==> config.mk <==
export PLATFORM = asap7
export DESIGN_NAME = regfile_writeback
export DESIGN_NICKNAME = d
export VERILOG_FILES = /design/src/rtl/regfile_wb_pkg.sv /design/src/rtl/wb_rd_fifo.sv /design/src/rtl/regfile_writeback.sv
export SDC_FILE = /design/constraint.sdc
export NUM_CORES = 1
export LEC_CHECK = 0
export BUFFER_PORTS_ARGS = -buffer_cell BUFx3_ASAP7_75t_R
export CAP_MARGIN = 25
export CORE_ASPECT_RATIO = 1.75
export CORE_UTILIZATION = 30
export CORNER = TC
export CTS_CLUSTER_SIZE = 30
export DETAILED_ROUTE_END_ITERATION = 8
export HOLD_SLACK_MARGIN = 3.0
export PLACE_DENSITY = 0.54
export SLEW_MARGIN = 0
export SYNTH_ARGS = -nofsm -noshare
export SYNTH_HDL_FRONTEND = slang
export SYNTH_HIERARCHICAL = 1
export SYNTH_MINIMUM_KEEP_SIZE = 0
export SYNTH_SLANG_ARGS = --single-unit
==> constraint.sdc <==
# times in ps, capacitances in fF
create_clock -name clk -period 510 [get_ports clk]
set_input_delay 25.5 -clock clk [delete_from_list [all_inputs] [get_ports clk]]
set_output_delay 25.5 -clock clk [all_outputs]
set_load 5 [all_outputs]
==> src/rtl/regfile_wb_pkg.sv <==
// Shared register-file addressing types for the write-back sequencer.
package regfile_wb_pkg;
    localparam int REG_AW   = 5;
    localparam int NUM_REGS = 32;

    typedef logic [REG_AW-1:0]   reg_addr_t;
    typedef logic [NUM_REGS-1:0] busy_vec_t;
endpackage

==> src/rtl/wb_rd_fifo.sv <==
// In-order FIFO of outstanding load destination registers.
module wb_rd_fifo
    import regfile_wb_pkg::*;
#(
    parameter int DEPTH = 4
) (
    input  logic                       clk,
    input  logic                       rst,
    input  logic                       push,
    input  reg_addr_t                  push_rd,
    input  logic                       pop,
    output reg_addr_t                  head,
    output logic                       full,
    output logic                       empty,
    output logic [$clog2(DEPTH+1)-1:0] count
);
    localparam int PW = $clog2(DEPTH);
    localparam int CW = $clog2(DEPTH+1);

    reg_addr_t     mem [DEPTH];
    logic [PW-1:0] wptr, rptr;
    logic          do_push, do_pop;

    // A pop in the same cycle frees the slot a push into a full FIFO needs.
    assign do_pop  = pop && !empty;
    assign do_push = push && (!full || do_pop);
    assign full    = (count == CW'(DEPTH));
    assign empty   = (count == '0);
    assign head    = mem[rptr];

    always_ff @(posedge clk) begin
        if (rst) begin
            wptr  <= '0;
            rptr  <= '0;
            count <= '0;
        end else begin
            if (do_push) begin
                mem[wptr] <= push_rd;
                wptr      <= wptr + PW'(1);
            end
            if (do_pop)
                rptr <= rptr + PW'(1);
            if (do_push && !do_pop)
                count <= count + CW'(1);
            else if (!do_push && do_pop)
                count <= count - CW'(1);
        end
    end
endmodule

==> src/rtl/regfile_writeback.sv <==
// Write-back sequencer arbitrating the register-file write port between ALU and load returns.
// Optional performance counters are enabled with REGFILE_WB_PERF_EN.
module regfile_writeback
    import regfile_wb_pkg::*;
#(
    parameter int DWIDTH = 32,
    parameter int DEPTH  = 4
) (
    input  logic                       clk,
    input  logic                       rst,
    input  logic                       alu_valid,
    output logic                       alu_ready,
    input  logic [REG_AW-1:0]          alu_rd,
    input  logic [DWIDTH-1:0]          alu_data,
    input  logic                       ld_issue,
    output logic                       ld_issue_ready,
    input  logic [REG_AW-1:0]          ld_issue_rd,
    input  logic                       ld_valid,
    input  logic [DWIDTH-1:0]          ld_data,
    input  logic [REG_AW-1:0]          rs_a,
    input  logic [REG_AW-1:0]          rs_b,
    output logic                       hz_a,
    output logic                       hz_b,
    output logic                       wr,
    output logic [REG_AW-1:0]          Addr_D,
    output logic [DWIDTH-1:0]          Data_D,
    output logic [$clog2(DEPTH+1)-1:0] ld_pending,
    output logic                       err
`ifdef REGFILE_WB_PERF_EN
    ,
    output logic [31:0]                wb_count,
    output logic [31:0]                alu_stall_count
`endif
);
    localparam int CW = $clog2(DEPTH+1);

    reg_addr_t     head;
    logic          full, empty;
    logic          ld_win, alu_acc, issue_acc;
    busy_vec_t     busy;
    logic [CW-1:0] pend_cnt [NUM_REGS];

    assign ld_win         = !rst && ld_valid && !empty;
    assign alu_ready      = !rst && !ld_win && !(busy[alu_rd] && alu_rd != '0);
    assign alu_acc        = alu_valid && alu_ready;
    assign ld_issue_ready = !rst && (!full || ld_win);
    assign issue_acc      = ld_issue && ld_issue_ready;

    wb_rd_fifo #(.DEPTH(DEPTH)) u_fifo (
        .clk     (clk),
        .rst     (rst),
        .push    (issue_acc),
        .push_rd (ld_issue_rd),
        .pop     (ld_win),
        .head    (head),
        .full    (full),
        .empty   (empty),
        .count   (ld_pending)
    );

    always_comb begin
        wr     = 1'b0;
        Addr_D = '0;
        Data_D = '0;
        if (ld_win) begin
            wr     = (head != '0);
            Addr_D = head;
            Data_D = ld_data;
        end else if (alu_acc) begin
            wr     = (alu_rd != '0);
            Addr_D = alu_rd;
            Data_D = alu_data;
        end
    end

    // Per-register outstanding-load count; same-cycle issue and retire cancel out.
    always_ff @(posedge clk) begin
        if (rst) begin
            for (int r = 0; r < NUM_REGS; r++)
                pend_cnt[r] <= '0;
        end else begin
            for (int r = 1; r < NUM_REGS; r++) begin
                if ((issue_acc && ld_issue_rd == REG_AW'(r)) && !(ld_win && head == REG_AW'(r)))
                    pend_cnt[r] <= pend_cnt[r] + CW'(1);
                else if (!(issue_acc && ld_issue_rd == REG_AW'(r)) && (ld_win && head == REG_AW'(r)))
                    pend_cnt[r] <= pend_cnt[r] - CW'(1);
            end
        end
    end

    always_comb begin
        busy = '0;
        for (int r = 1; r < NUM_REGS; r++)
            busy[r] = (pend_cnt[r] != '0);
    end

    assign hz_a = busy[rs_a];
    assign hz_b = busy[rs_b];

    always_ff @(posedge clk) begin
        if (rst)
            err <= 1'b0;
        else if (ld_valid && empty)
            err <= 1'b1;
    end

`ifdef REGFILE_WB_PERF_EN
    always_ff @(posedge clk) begin
        if (rst) begin
            wb_count        <= '0;
            alu_stall_count <= '0;
        end else begin
            if (wr)
                wb_count <= wb_count + 32'd1;
            if (alu_valid && !alu_ready)
                alu_stall_count <= alu_stall_count + 32'd1;
        end
    end
`endif
endmodule

==> results of run 1 <==
==> metrics by stage <==
stage | cells | util (%) | setup slack [ps] | power, mW
2_1_floorplan | 1304 | - | 94.3 | 0.506
3_3_place_gp | 1576 | 32.5 | 69.6 | 0.554
3_5_place_dp | 1576 | 32.5 | 61.1 | 0.555
4_1_cts | 1616 | 34.3 | 9.57 | 1.04
5_1_grt | 1616 | 34.3 | 6.32 | 1.06
6_report | 1616 | 34.3 | 16.4 | 1.03
==> area by class of cell <==
type                    count  area [um2]
clock buffers              25        7.70
clock inverters             7       0.671
fillers                  2421         332
inverters                 111        5.03
multi-input cells         976         104
flip-flops and latches    123        35.9
well taps                 220        6.42
repair buffers            154        13.4
==> final timing paths <==
check	start	endpoint	slack (ps)	cells past startpoint
setup / recovery	u_fifo/count[1]	Data_D[0]	16	6
hold / removal	ld_issue_rd[2]	u_fifo/mem[1][2]	12	4
setup reg to reg	flip-flop	pend_cnt[1][25]	55	10
hold reg to reg	pend_cnt[1][41]	pend_cnt[1][41]	62	2
==> sequential cells by signal, summed over array words and instances (netlist names), named ones only <==
name	cells
err	1
pend_cnt	93
u_fifo/count	3
u_fifo/mem	20
u_fifo/rptr	2
u_fifo/wptr	2
==> metal layers <==
layer	vias to the layer above	GRT usage (%)
M5	0	2.46
M2	7053	16.4
M1	4987	-
M4	144	2.00
M7	-	0
M6	0	0
M3	662	19.8
==> logic make-up (layout without fill, tap and decap cells) <==
family	Yosys count	in the layout	share of synthesized area, %
AOI/OAI and AO/OA	384	384	30.3
xor gates and xnor gates	20	20	2.10
buffers and inverters	205	297	8.31
DFF	123	123	23.5
and+or+nand+nor	572	572	35.8
==> what timing repair did <==
action                                  in CTS  in global routing
endpoints found under the setup margin       0                 15
endpoints found under the hold margin       23                  0
hold buffers                                 8                  0
gates resized for setup                      0                  2
==> worst max-delay path, delay by kind of cell (launching register included) <==
kind            cells  cell delay (ps)
simple gates        2              127
buf+inv             3              126
compound gates      1               40
flops               1               75
==> placed cells by master (no fill, tap or decap), types with 35 or more instances in the layout <==
master and instances:
OA211x2 45, NOR2x1 45, BUFx3 144, AO21x1 74, INVx1 105, OR4x1 42, AND4x1 73, NAND2x1 87
AOI21x1 35, DFFHQNx1 123, OR3x1 61, OAI21x1 48, AND2x2 65, AND3x1 101, OA21x2 48
==> power groups by stage <==
| stage | registers, mW | logic [mW] | clock network [mW] |
|---|---|---|---|
| 5_1_grt | 0.336 | 0.223 | 0.499 |
| 3_5_place_dp | 0.343 | 0.212 | 0 |
| 6_report | 0.335 | 0.213 | 0.484 |
| 3_3_place_gp | 0.343 | 0.211 | 0 |
| 2_1_floorplan | 0.337 | 0.168 | 0 |
| 4_1_cts | 0.335 | 0.213 | 0.490 |
==> synthesized netlist by cell type (all sizes together), types with 25 or more instances <==
master and instances:
AND2 65, AND3 101, AND4 75, AND5 25, AO21 94, AO22 47, AOI21 35, BUF 94
DFFHQN 123, INV 111, NAND2 90, NOR2 45, OA21 48, OA211 45, OAI21 48, OR2 32
OR3 61, OR4 44
==> results.json, run 1 <==
{
  "synth_top_area_share_pct": 23.5,
  "setup-tns-final_ps": 0,
  "firstDrtPassIters": 4,
  "drc": 0,
  "grt_max_degree": 38,
  "grtUsageTotal_pct": 8.47,
  "num_vias": 12800,
  "rsz0062_at_grt": "no",
  "cp_cell_sequence": "AND3x1, INVx1, AND3x1, BUFx4f, AO22x1, BUFx3",
  "synth_ff_type": "DFFHQNx1",
  "synth.avg_cell_area_um2": 0.117,
  "p_sw_share_pct": 28.8,
  "fmax_mhz": 2030,
  "wl_m4_um": 288,
  "yosys.area.top_type": "DFFHQNx1",
  "cp.required_ps": 485,
  "clk_pin_slew_ps": 13,
  "cts_setup_buffers": 0,
  "netlist_area_um2": 153,
  "worstPathMaxFanout": 37,
  "drt_iter0_drc": 340,
  "fin_nets": 1472,
  "routabilityCongestion": 0.581,
  "yosys_register_bits": 123,
  "fin_hold_ws_ps": 11.9,
  "diodes": 0,
  "io_pins": 135,
  "cts-root-buf": "BUFx8",
  "power.switching_mw": 0.297,
  "power_frac_comb_pct": 20.7,
  "peakVddDrop_v": 0.00282,
  "skew_ps": 9.90,
  "wl_um": 4320,
  "syn_nets": 1393,
  "first_global_vias": 11600,
  "crit_path_end_kind": "output pin",
  "vias_per_cell": 7.95,
  "min_period_ps": 494,
  "clk_latency_ps": 83,
  "power_density_mw_per_mm2": 5960,
  "highest_layer": "M5",
  "synth_area_leaders": "DFFHQNx1 23%, AND3x1 5.8%, NAND2x1 5.0%, AND4x1 4.9%, AO21x1 4.2%",
  "arrival_ps": 468,
  "drive_above_1_share_pct": 33.5,
  "routedLengthm2_um": 1460,
  "slowest_delay_ps": 75,
  "die_x_um": 19.1,
  "setup_viol": 0,
  "htree_levels": 4,
  "critPathLaunchType": "flip-flop",
  "worst_slew_pin_slew_ps": 133,
  "dp_hpwl_um": 3350,
  "crit_type": "reg -> out",
  "ys_types": 50,
  "coreArea_um2": 505,
  "dieArea_um2": 607,
  "cts_made_buffers": 17,
  "post-route-period-util_pct": 96.8,
  "wl_per_cell_um": 2.67,
  "place_area_um2": 164,
  "start_util_pct": 30.2,
  "drv_cap": 0,
  "power_frac_clock_pct": 46.9,
  "cts_tree": "done",
  "hp-class": "in -> reg",
  "cp_common_cell": "AND3x1",
  "grt-ovfl-total": 0,
  "row_count": 110,
  "slew_headroom_pct": 58.6,
  "area_delta_synth_final_pct": 13.5,
  "fp.dieH_um": 31.8,
  "hold_viol": 0,
  "intPower_mw": 0.736,
  "clock_sinks": 123,
  "syn_inst": 1304,
  "final_area_um2": 173,
  "drtAntennaViolNets": 0,
  "drv_slew": 0,
  "p_leak_nw": 172,
  "pwr-share-seq_pct": 32.5,
  "crit_path_top_delay_cell": "DFFHQNx1",
  "grt_pass1_wl_um": 6370,
  "cts-root-to-sink-buffers": 2,
  "route.m3.wl_um": 2380,
  "status": "finished, final reports clean",
  "async_reset_ff_share_pct": 0,
  "portBuffers": 134,
  "yosys_warnings": 33,
  "ys_seq_area_share_pct": 23.5
}
(Power assumes the default switching activity.)
==> run 2: changes to the inputs <==
REMOVE_ABC_BUFFERS = 1   (was not set)
SLEW_MARGIN = not set   (was 0)
==> results.json, run 2 (same netlist as run 1, synthesis figures left out) <==
{
  "status": "finished, final reports clean",
  "vias_per_cell": 8.03,
  "crit_type": "reg -> out",
  "crit_path_top_delay_cell": "DFFHQNx1",
  "slew_headroom_pct": 43.0,
  "setup_slack_ps": 25.1,
  "fin_hold_ws_ps": 13.3,
  "grt_pass1_wl_um": 6450,
  "fin_nets": 1474,
  "cp_common_cell": "BUFx3",
  "slowest_delay_ps": 72,
  "crit_path_end_kind": "output pin",
  "cp_cell_sequence": "AND3x1, OA21x2, OA211x2, OA222x2, AO32x1, BUFx3, AO22x1, BUFx3",
  "num_vias": 13000,
  "largest_registers": "pend_cnt (93), u_fifo/mem (20), u_fifo/count (3)",
  "pwr-share-seq_pct": 32.1,
  "start_util_pct": 30.2,
  "dp_hpwl_um": 3380,
  "power_density_mw_per_mm2": 6020,
  "drv_slew": 0,
  "clk_latency_ps": 81,
  "layout_common_cells": "147 x BUFx3, 123 x DFFHQNx1, 105 x INVx1, 101 x AND3x1, 87 x NAND2x1",
  "worst_slew_pin_slew_ps": 182,
  "skew_ps": 7.18,
  "power_frac_clock_pct": 47.4,
  "final_util_pct": 34.3,
  "power_frac_comb_pct": 20.5,
  "worstPathMaxFanout": 37,
  "fp.dieH_um": 31.8,
  "drive_above_1_share_pct": 33.6,
  "dieArea_um2": 607,
  "routabilityCongestion": 0.591,
  "grt-ovfl-total": 0,
  "min_period_ps": 485,
  "area_delta_synth_final_pct": 13.6,
  "cts_tree": "done",
  "intPower_mw": 0.749,
  "diodes": 0,
  "hp-class": "in -> reg",
  "grt_max_degree": 53,
  "critPathTopFamily": "compound AO/OA/AOI/OAI gates",
  "grtUsageTotal_pct": 8.57,
  "post_cts_resized": 0,
  "final_common_cell": "BUFx3",
  "hold_viol": 0,
  "drv_cap": 0,
  "critPathLaunchType": "flip-flop",
  "first_global_vias": 11800,
  "cp.required_ps": 485,
  "largest-register": "pend_cnt",
  "setup-tns-final_ps": 0,
  "rsz0062_at_grt": "no",
  "peakVddDrop_v": 0.00332,
  "largest_reg_flops": 93,
  "drt_iter0_drc": 225,
  "io_pins": 135,
  "htree_levels": 4,
  "coreArea_um2": 505,
  "setup_viol": 0,
  "power_mw": 1.04,
  "wl_per_cell_um": 2.70,
  "cts-root-buf": "BUFx8",
  "row_count": 110,
  "power.switching_mw": 0.294,
  "post-route-period-util_pct": 95.1,
  "drc": 0,
  "p_sw_share_pct": 28.2,
  "p_leak_nw": 172,
  "portBuffers": 134,
  "arrival_ps": 459,
  "die_x_um": 19.1,
  "drtAntennaViolNets": 0,
  "fmax_mhz": 2060,
  "dp_slack_ps": 56.5,
  "clock_sinks": 123,
  "cts-root-to-sink-buffers": 2,
  "cts_made_buffers": 17,
  "clk_pin_slew_ps": 13,
  "crit_buf_inv": 2,
  "firstDrtPassIters": 4,
  "wl_um": 4370
}
run 2: worst paths after layout:
kind / cells after the start / end / slack, ps / from
setup reg to reg: 10 / pend_cnt[1][25] / 49 / flip-flop
hold / removal: 4 / err / 13 / ld_valid
hold reg to reg: 2 / pend_cnt[1][41] / 62 / pend_cnt[1][41]
setup / recovery: 8 / Data_D[0] / 25 / pend_cnt[1][25]
run 2: layout make-up:
class | instances | area [um2]
multi-input cells | 976 | 104
fillers | 2455 | 332
inverters | 111 | 5.03
flip-flops and latches | 123 | 35.9
well taps | 220 | 6.42
clock buffers | 29 | 8.21
clock inverters | 3 | 0.277
repair buffers | 156 | 13.5
run 2: metrics by stage:
| step | std cells | instance area [um2] |
|---|---|---|
| detailed placement | 1577 | 164 |
| global route | 1618 | 173 |
| global placement | 1577 | 164 |
| CTS | 1618 | 173 |
| finish | 1618 | 173 |
| floorplan | 1210 | 145 |
run 2: power by group through the flow:
| stage | combinational [mW] | sequential [mW] | clock (mW) |
|---|---|---|---|
| global placement | 0.211 | 0.343 | 0 |
| CTS | 0.213 | 0.335 | 0.498 |
| floorplan | 0.144 | 0.341 | 0 |
| global route | 0.222 | 0.336 | 0.508 |
| detailed placement | 0.212 | 0.343 | 0 |
| finish | 0.214 | 0.335 | 0.495 |
run 2: tightest hold or removal path, stage by stage:
cell and delay [ps]:
BUFx2 15, BUFx3 24, AO21x1 24, AND2x2 18
run 2: per-layer routing:
metal / GRT usage (%) / vias up / wire (um)
M6: 0 / 0 / 0
M2: 16.2 / 7171 / 1460
M1: - / 4991 / -
M7: 0 / - / 0
M4: 1.71 / 178 / 254
M5: 2.83 / 0 / 223
M3: 20.3 / 659 / 2430
run 2: repair_timing:
item / CTS / global route
hold endpoints to repair: 23 / 0
setup buffers: 0 / 0
setup endpoints to repair: 0 / 0
hold buffers: 9 / 0
==> run 3: changes to the inputs <==
CTS_CLUSTER_DIAMETER = 40   (was not set)
SETUP_SLACK_MARGIN = 50.0   (was not set)
==> results.json, run 3 (same netlist as run 1, synthesis figures left out) <==
{
  "num_vias": 13200,
  "grt_max_degree": 53,
  "critPathLaunchType": "flip-flop",
  "largest-register": "pend_cnt",
  "io_pins": 135,
  "rsz0062_at_grt": "yes",
  "post-route-period-util_pct": 88.1,
  "routabilityCongestion": 0.591,
  "worstPathMaxFanout": 37,
  "grt-ovfl-total": 0,
  "largest_registers": "pend_cnt (93), u_fifo/mem (20), u_fifo/count (3)",
  "hold_viol": 0,
  "crit_type": "reg -> out",
  "worstRegToRegCells": 10,
  "worst_slew_pin_slew_ps": 177,
  "vias_per_cell": 7.88,
  "cts_made_buffers": 17,
  "pwr-share-seq_pct": 31.1,
  "row_count": 110,
  "fin_hold_ws_ps": 13.5,
  "skew_ps": 7.01,
  "cp.required_ps": 485,
  "drtAntennaViolNets": 0,
  "wl_um": 4440,
  "arrival_ps": 424,
  "cts-root-buf": "BUFx8",
  "power.switching_mw": 0.298,
  "cp_cell_sequence": "AND3x4, AO21x1, OA211x2, OA222x2, AO32x1, BUFx6f, AO22x1, BUFx3",
  "coreArea_um2": 505,
  "largest_reg_flops": 93,
  "drt_iter0_drc": 240,
  "r2r_slack_ps": 70,
  "cts_tree": "done",
  "power_frac_clock_pct": 46.5,
  "first_global_vias": 11900,
  "p_leak_nw": 187,
  "crit_path_top_delay_cell": "DFFHQNx1",
  "area_delta_synth_final_pct": 17.7,
  "wl_per_cell_um": 2.65,
  "firstDrtPassIters": 4,
  "clk_pin_slew_ps": 13,
  "cp-startpoint": "pend_cnt[1][28]",
  "drv_slew": 0,
  "power_density_mw_per_mm2": 5920,
  "drc": 0,
  "drive_above_1_share_pct": 39.3,
  "drv_cap": 0,
  "final_common_cell": "BUFx3",
  "cts-root-to-sink-buffers": 2,
  "portBuffers": 134,
  "slowest_delay_ps": 67,
  "die_x_um": 19.1,
  "worstSetupEndpoint": "Data_D[9]",
  "dieArea_um2": 607,
  "layout_common_cells": "206 x BUFx3, 105 x INVx1, 101 x DFFHQNx1, 87 x NAND2x1, 86 x AND3x1",
  "peakVddDrop_v": 0.00309,
  "slew_headroom_pct": 44.6,
  "final_util_pct": 35.6,
  "p_sw_share_pct": 28.0,
  "htree_levels": 4,
  "status": "finished, final reports clean",
  "intPower_mw": 0.766,
  "start_util_pct": 30.2,
  "fmax_mhz": 2220,
  "crit_path_end_kind": "output pin",
  "setup-tns-final_ps": 0,
  "hp-class": "in -> reg",
  "dp_hpwl_um": 3380,
  "timing.rr.end": "pend_cnt[1][24]",
  "power_frac_comb_pct": 22.4,
  "setup_viol": 0,
  "diodes": 0,
  "grt_pass1_wl_um": 6470,
  "min_period_ps": 449,
  "fp.dieH_um": 31.8,
  "clk_latency_ps": 81,
  "grtUsageTotal_pct": 8.60,
  "fin_nets": 1534,
  "clock_sinks": 123
}
run 3: cell types whose count changed in the layout (fill, tap and decap cells not counted), sizes merged:
cell / before / now
BUF: 185 / 245
run 3: worst min-delay path by stage:
stage	startpoint	to	slack, ps	cells after the start
5_1_grt	ld_valid	err	10	4
3_3_place_gp	rst	pend_cnt[1][40]	52	2
2_1_floorplan	rst	pend_cnt[1][12]	20	1
3_5_place_dp	rst	pend_cnt[1][40]	51	2
6_report	ld_valid	err	14	4
4_1_cts	ld_issue_rd[1]	u_fifo/mem[2][1]	10	4
run 3: metal layers:
metal	track usage (%)	routed length, um	vias up
M1	-	-	5110
M2	16.3	1480	7298
M3	20.4	2490	645
M4	1.71	250	169
M5	2.83	217	0
M6	0	0	0
M7	0	0	-
run 3: critical path: cells and delay by family (launching register included):
| family | cells | cell delay, ps |
|---|---|---|
| flops | 1 | 67 |
| compound gates | 5 | 165 |
| simple gates | 1 | 41 |
| buf+inv | 2 | 49 |
run 3: power by group through the flow:
stage               clock network, mW  registers, mW  logic [mW]
CTS                             0.498          0.333       0.220
floorplan                           0          0.341       0.144
finish                          0.495          0.331       0.239
global route                    0.508          0.331       0.248
detailed placement                  0          0.343       0.212
global placement                    0          0.343       0.211
run 3: area by class of cell:
type	count	area, um2
fillers	2486	325
clock buffers	29	8.21
clock inverters	3	0.277
inverters	111	5.03
repair buffers	216	18.8
multi-input cells	976	105
flip-flops and latches	123	36.2
well taps	220	6.42
run 3: per-stage QoR:
stage / power (mW) / instances / area (um2) / setup WS (ps)
6_report: 1.06 / 1678 / 180 / 60.6
5_1_grt: 1.09 / 1678 / 180 / 49.6
4_1_cts: 1.05 / 1625 / 175 / 50.3
3_5_place_dp: 0.555 / 1577 / 164 / 56.5
3_3_place_gp: 0.554 / 1577 / 164 / 64.1
2_1_floorplan: 0.485 / 1210 / 145 / -14.3
run 3: timing repair:
| action | in CTS | in global routing |
|---|---|---|
| hold endpoints to repair | 23 | 0 |
| gates resized for setup | 23 | 26 |
| setup endpoints to repair | 37 | 38 |
| pin swaps | 1 | 3 |
| hold buffers | 9 | 0 |
| setup buffers | 7 | 53 |
